File: src/rtl/rtl_pkt_arb4.sv
// rtl_pkt_arb4: four-requester packet arbiter with round-robin grant.
// A packet owns the output stream from its start word to its end word.
// Words arriving without a grant and without sop are orphans and are dropped.
// Optional mid-packet starvation timeout is enabled by defining the macro
// RTL_PKT_ARB4_TMO_EN. The default build has no timeout and oerr is tied low.
module rtl_pkt_arb4 #(
    parameter int WID = 32,
    parameter int NOB = 2,
    parameter int TMO = 255
) (
    input  logic                 clk,
    input  logic                 rst,
    input  logic [3:0]           ivld,
    input  logic [3:0]           isop,
    input  logic [3:0]           ieop,
    input  logic [4*WID-1:0]     idat,
    input  logic [4*NOB-1:0]     inob,
    output logic [3:0]           oack,
    output logic [WID-1:0]       odat,
    output logic [NOB-1:0]       onob,
    output logic                 ovld,
    output logic                 osop,
    output logic                 oeop,
    output logic [1:0]           osrc,
    output logic                 oerr,
    output logic                 odrop
);

    typedef enum logic {
        ST_IDLE,
        ST_XFER
    } state_t;

    state_t         r_state;
    state_t         w_stateNext;
    logic [1:0]     r_ptr;
    logic [1:0]     w_ptrNext;
    logic [1:0]     r_g;
    logic [1:0]     w_gNext;
    logic           r_first;
    logic           w_firstNext;

    logic [3:0]     w_cand;
    logic [3:0]     w_orphan;
    logic [3:0]     w_dropSel;
    logic [3:0]     w_ack;
    logic           w_hasCand;
    logic [1:0]     w_win;
    logic [1:0]     w_idx;
    logic           w_accept;
    logic           w_acceptEop;
    logic           w_drop;
    logic           w_timeout;
    logic [WID-1:0] w_dat;
    logic [NOB-1:0] w_nob;

    // Start-of-packet requests compete for the grant; non-sop words seen
    // while idle belong to no packet and are dropped lowest index first.
    assign w_cand    = ivld & isop;
    assign w_orphan  = ivld & ~isop;
    assign w_dropSel = w_orphan & (~w_orphan + 4'd1);
    assign w_drop    = (r_state == ST_IDLE) && (|w_orphan);

    assign w_accept    = (r_state == ST_XFER) && ivld[r_g];
    assign w_acceptEop = w_accept && ieop[r_g];
    assign w_dat       = idat[r_g*WID +: WID];
    assign w_nob       = inob[r_g*NOB +: NOB];

    // Round-robin pick: scan downward from the farthest offset so the
    // candidate closest to the pointer is the last (winning) assignment.
    always_comb begin
        w_hasCand = 1'b0;
        w_win     = r_ptr;
        w_idx     = r_ptr;
        for (int k = 3; k >= 0; k--) begin
            w_idx = r_ptr + 2'(k);
            if (w_cand[w_idx]) begin
                w_hasCand = 1'b1;
                w_win     = w_idx;
            end
        end
    end

    // Accept strobes: only the granted requester in XFER, only the chosen
    // orphan in IDLE, nothing while reset is held.
    always_comb begin
        w_ack = 4'd0;
        if (rst) begin
            if (r_state == ST_XFER) begin
                if (ivld[r_g]) begin
                    w_ack = 4'd1 << r_g;
                end
            end else begin
                w_ack = w_dropSel;
            end
        end
    end

    assign oack = w_ack;

`ifdef RTL_PKT_ARB4_TMO_EN
    localparam int TW = (TMO < 2) ? 1 : $clog2(TMO + 1);

    logic [TW-1:0] r_tmoCnt;
    logic          r_oerr;

    // Fire when one more starved cycle would bring the counter to the limit.
    assign w_timeout = (r_state == ST_XFER) && !ivld[r_g] && (r_tmoCnt == TW'(TMO - 1));

    // Starvation counter: cleared by any accepted word, counts idle XFER cycles.
    always_ff @(posedge clk or negedge rst) begin
        if (!rst) begin
            r_tmoCnt <= '0;
        end else if (r_state != ST_XFER || w_accept || w_timeout) begin
            r_tmoCnt <= '0;
        end else begin
            r_tmoCnt <= r_tmoCnt + TW'(1);
        end
    end

    // Error flag accompanies the forced end-of-packet word.
    always_ff @(posedge clk or negedge rst) begin
        if (!rst) begin
            r_oerr <= 1'b0;
        end else begin
            r_oerr <= w_timeout;
        end
    end

    assign oerr = r_oerr;
`else
    assign w_timeout = 1'b0;
    assign oerr      = 1'b0;
`endif

    // FSM state, grant, round-robin pointer and first-word flag.
    always_ff @(posedge clk or negedge rst) begin
        if (!rst) begin
            r_state <= ST_IDLE;
            r_ptr   <= 2'd0;
            r_g     <= 2'd0;
            r_first <= 1'b0;
        end else begin
            r_state <= w_stateNext;
            r_ptr   <= w_ptrNext;
            r_g     <= w_gNext;
            r_first <= w_firstNext;
        end
    end

    // Next-state logic: grant on a sop candidate, release on eop or timeout.
    always_comb begin
        w_stateNext = r_state;
        w_ptrNext   = r_ptr;
        w_gNext     = r_g;
        w_firstNext = r_first;
        case (r_state)
            ST_IDLE: begin
                if (w_hasCand) begin
                    w_stateNext = ST_XFER;
                    w_gNext     = w_win;
                    w_firstNext = 1'b1;
                end
            end
            ST_XFER: begin
                if (w_acceptEop || w_timeout) begin
                    w_stateNext = ST_IDLE;
                    w_ptrNext   = r_g + 2'd1;
                    w_firstNext = 1'b0;
                end else if (w_accept) begin
                    w_firstNext = 1'b0;
                end
            end
            default: begin
                w_stateNext = ST_IDLE;
            end
        endcase
    end

    // Registered output stream; sop marks only the first word of the grant.
    always_ff @(posedge clk or negedge rst) begin
        if (!rst) begin
            ovld  <= 1'b0;
            osop  <= 1'b0;
            oeop  <= 1'b0;
            odrop <= 1'b0;
            odat  <= '0;
            onob  <= '0;
            osrc  <= 2'd0;
        end else begin
            ovld  <= w_accept || w_timeout;
            osop  <= w_accept && r_first;
            oeop  <= w_acceptEop || w_timeout;
            odrop <= w_drop;
            if (w_accept) begin
                odat <= w_dat;
                onob <= w_nob;
                osrc <= r_g;
            end else if (w_timeout) begin
                odat <= '0;
                onob <= '0;
                osrc <= r_g;
            end
        end
    end

endmodule

File: config.mk
export PLATFORM = asap7
export DESIGN_NAME = rtl_pkt_arb4
export DESIGN_NICKNAME = d
export VERILOG_FILES = /design/src/rtl/rtl_pkt_arb4.sv
export SDC_FILE = /design/constraint.sdc
export NUM_CORES = 1
export LEC_CHECK = 0
export BUFFER_PORTS_ARGS = -buffer_cell BUFx2_ASAP7_75t_R
export CAP_MARGIN = 20
export CORE_MARGIN = 1.5
export CORE_UTILIZATION = 30
export CORNER = BC
export CTS_CLUSTER_SIZE = 24
export DETAILED_ROUTE_END_ITERATION = 12
export HOLD_SLACK_MARGIN = 10.0
export PLACE_DENSITY_LB_ADDON = 0.3
export RECOVER_POWER = 100
export SKIP_CTS_REPAIR_TIMING = 1
export SKIP_LAST_GASP = 1
export SLEW_MARGIN = 20
export SYNTH_ARGS = -nofsm -noshare
export SYNTH_HDL_FRONTEND = slang
export SYNTH_SLANG_ARGS = --single-unit
File: constraint.sdc
# times in ps, capacitances in fF
create_clock -name clk -period 255 [get_ports clk]
set_input_delay 12.75 -clock clk [delete_from_list [all_inputs] [get_ports clk]]
set_output_delay 12.75 -clock clk [all_outputs]
set_load 5 [all_outputs]
==> impl_metrics.json <==
{
  "required_ps": 284,
  "combPwrFrac": 0.712,
  "crit_path_max_fanout": 75,
  "clock_skew_ps": 2.97,
  "hp-class": "primary input to flip-flop",
  "yosys.area.top_type": "DFFASRHQNx1",
  "dp_hpwl_mm": 1.19,
  "crit_path_start_kind": "flip-flop",
  "final_max_slew_viol_count": 0,
  "place_ws_ps": 41.8,
  "grt_use_total": 0.0656,
  "slew-limit-headroom": 0.366,
  "die_h_um": 16.3,
  "firstDrtPassIters": 3,
  "critPathSlowestCell": "DFFASRHQNx1",
  "ios": 195,
  "avgSynthCellArea_sq_um": 0.113,
  "status": "complete, but fails checks",
  "violations": "setup timing",
  "busiest_layer": "M2",
  "post-route-drc-count": 0,
  "ys_top_cells_by_count": "INVx1, NAND2x1, OA211x2, DFFASRHQNx1, OAI21x1",
  "grt_pass1_wl_mm": 2.27,
  "clkTransAtPathRegs_ps": 19,
  "ys_seq_elements": 46,
  "crit_family": "flip-flops",
  "power_density_nw_per_um2": 32300,
  "synthesis.area_sq_um": 53.3,
  "p_int_mw": 1.40,
  "seq_area_frac_synth": 0.327,
  "grt_pass1_vias": 4791,
  "vias_per_cell": 5.86,
  "worst_pin_slew_ps": 203,
  "syn_inst": 472,
  "switching_share": 0.448,
  "ys.warnings.count": 1,
  "coreArea_sq_um": 172,
  "cap_viol_max_count": 0,
  "drive_gt1_frac": 0.509,
  "ff_latch_area_sq_um": 17.4,
  "antenna_cells": 0,
  "detail_route.iter0.violations": 99,
  "pwr-share-clk": 0.055,
  "p_leak_nw": 41.4,
  "p_sw_mw": 1.14,
  "critPathKind": "flip-flop to flip-flop",
  "crit_buf_inv": 3,
  "ys_top_cells_by_area": "DFFASRHQNx1, OA211x2, NAND2x1",
  "m4_usage": 0.0266,
  "clock-sinks": 46,
  "arrival_ps": 295,
  "yosysMostFrequentCell": "INVx1",
  "critPathMaxStageDelay_ps": 62,
  "multi_input_area_sq_um": 27.1,
  "ys_types": 24,
  "max_clock_freq_mhz": 3760,
  "vias": 5282,
  "hold_viol_final": 0,
  "clockBufferDepth": 2,
  "layout_min_cycle_time_ps": 266,
  "ant_nets": 0,
  "m2_usage": 0.132,
  "clk_latency_ps": 43,
  "grt_max_degree": 76,
  "timing.hold.ws_ps": 11.9,
  "vdd_ir_drop_max_v": 0.00819,
  "crit_chain": "BUFx6f, OA211x2, BUFx2, OR3x1, BUFx2, OAI21x1",
  "portBuffers": 193,
  "num_rows": 48,
  "fin_tns_setup_ps": -85.4,
  "synth_top_area_share": 0.327,
  "rsz0062_at_grt": "no",
  "setup_viol": 10,
  "die_w_um": 16.3,
  "gp_congestion": 0.559,
  "nFillCells": 920,
  "grt_overflow": 0,
  "utilization": 0.457,
  "drt-total-wl_mm": 1.54,
  "synthArstFlopShare": 1.00,
  "area_delta_synth_final_pct": 47.4,
  "wl_per_cell_um": 1.71,
  "initial_core_util": 0.310,
  "crit_path_frequent_cell": "BUFx2",
  "use_m3": 0.127,
  "final_nets": 955,
  "end_kind": "flip-flop",
  "cts_made_buffers": 5,
  "tritoncts": "built",
  "timing.final.crit_share": 1.04,
  "die-area_sq_um": 267,
  "cts-root-buf": "BUFx4",
  "power_frac_seq": 0.233,
  "worst_slack_ps": -10.9,
  "htreeDepth": 2,
  "synth-main-ff-cell": "DFFASRHQNx1"
}
-- path summary, 6_finish.rpt --
check	from	endpoint	slack (ps)	depth (start not counted)
worst max-delay path	r_g[1]	odat[27]	-11	6
max in group asynchronous	rst	odat[23]	208	4
worst min register to register	odat[18]	odat[18]	38	1
worst min-delay path	isop[3]	odrop	12	5
min in group asynchronous	rst	r_g[1]	19	4
worst max register to register	r_g[1]	odat[27]	-11	6
-- sequential cells by signal, summed over array words and instances, names as in the netlist --
| name | count |
|---|---|
| osrc | 2 |
| ovld | 1 |
| oeop | 1 |
| odat | 32 |
| odrop | 1 |
| r_g | 2 |
| r_state | 1 |
| osop | 1 |
| r_ptr | 2 |
| r_first | 1 |
| onob | 2 |
-- stage by stage --
stage	power [mW]	instance area, sq um	cells
6_report	2.54	78.6	901
5_1_grt	2.64	78.6	901
4_1_cts	2.32	70.6	789
3_5_place_dp	2.18	69.9	782
3_3_place_gp	2.16	69.9	782
2_1_floorplan	1.96	55.3	517
-- final cells by class --
| class | count | area share |
|---|---|---|
| clock buffer | 7 | 0.00834 |
| timing repair buffer | 316 | 0.295 |
| sequential | 46 | 0.222 |
| tap | 96 | 0.0356 |
| tie | 47 | 0.0261 |
| multi-input combinational | 267 | 0.345 |
| inverter | 122 | 0.0682 |
-- power groups by stage --
stage               Clock, mW  Combinational, mW  Sequential (mW)
finish                  0.140               1.81            0.591
global placement            0               1.57            0.597
global route            0.152               1.89            0.600
floorplan                   0               1.38            0.581
detailed placement          0               1.58            0.599
CTS                     0.144               1.58            0.591
-- cell usage in the layout (no fill, tap or decap) --
cell / synthesis / routed
AOI21x1: 5 / 5
NAND2x1: 78 / 78
TIEHIx1: 1 / 46
DFFASRHQNx1: 46 / 46
AO21x1: 7 / 7
AOI22x1: 2 / 2
XNOR2x2: 1 / 1
AO32x1: 2 / 2
BUFx3: 1 / 2
BUFx4: 0 / 5
AND2x2: 6 / 6
AND3x1: 8 / 8
BUFx6f: 8 / 2
OR3x1: 36 / 36
OA211x2: 75 / 75
INVx3: 1 / 1
TIELOx1: 1 / 1
INVx1: 121 / 121
OA21x2: 4 / 4
NOR2x1: 4 / 4
OR4x1: 1 / 1
OR5x1: 1 / 1
BUFx2: 25 / 314
OAI21x1: 37 / 37
-- metal layers --
metal	wire, um	share of wire
M2	532	0.35
M3	717	0.47
M5	149	0.097
M4	139	0.090
M7	0	0
M6	0	0
-- cell families (layout without fill, tap and decap cells) --
kind of cell    Yosys count  after routing  share of synthesized area
other cells               2             47                    0.00164
flops                    46             46                      0.327
buf+inv                 157            445                      0.163
compound gates          132            132                      0.285
xor+xnor                  1              1                    0.00301
simple gates            134            134                      0.221
-- tightest hold or removal path: stages --
cell	delay [ps]
BUFx2	12
INVx1	6
AO21x1	14
BUFx2	12
AND2x2	12
Note: power is estimated with default switching activity, not from simulation.
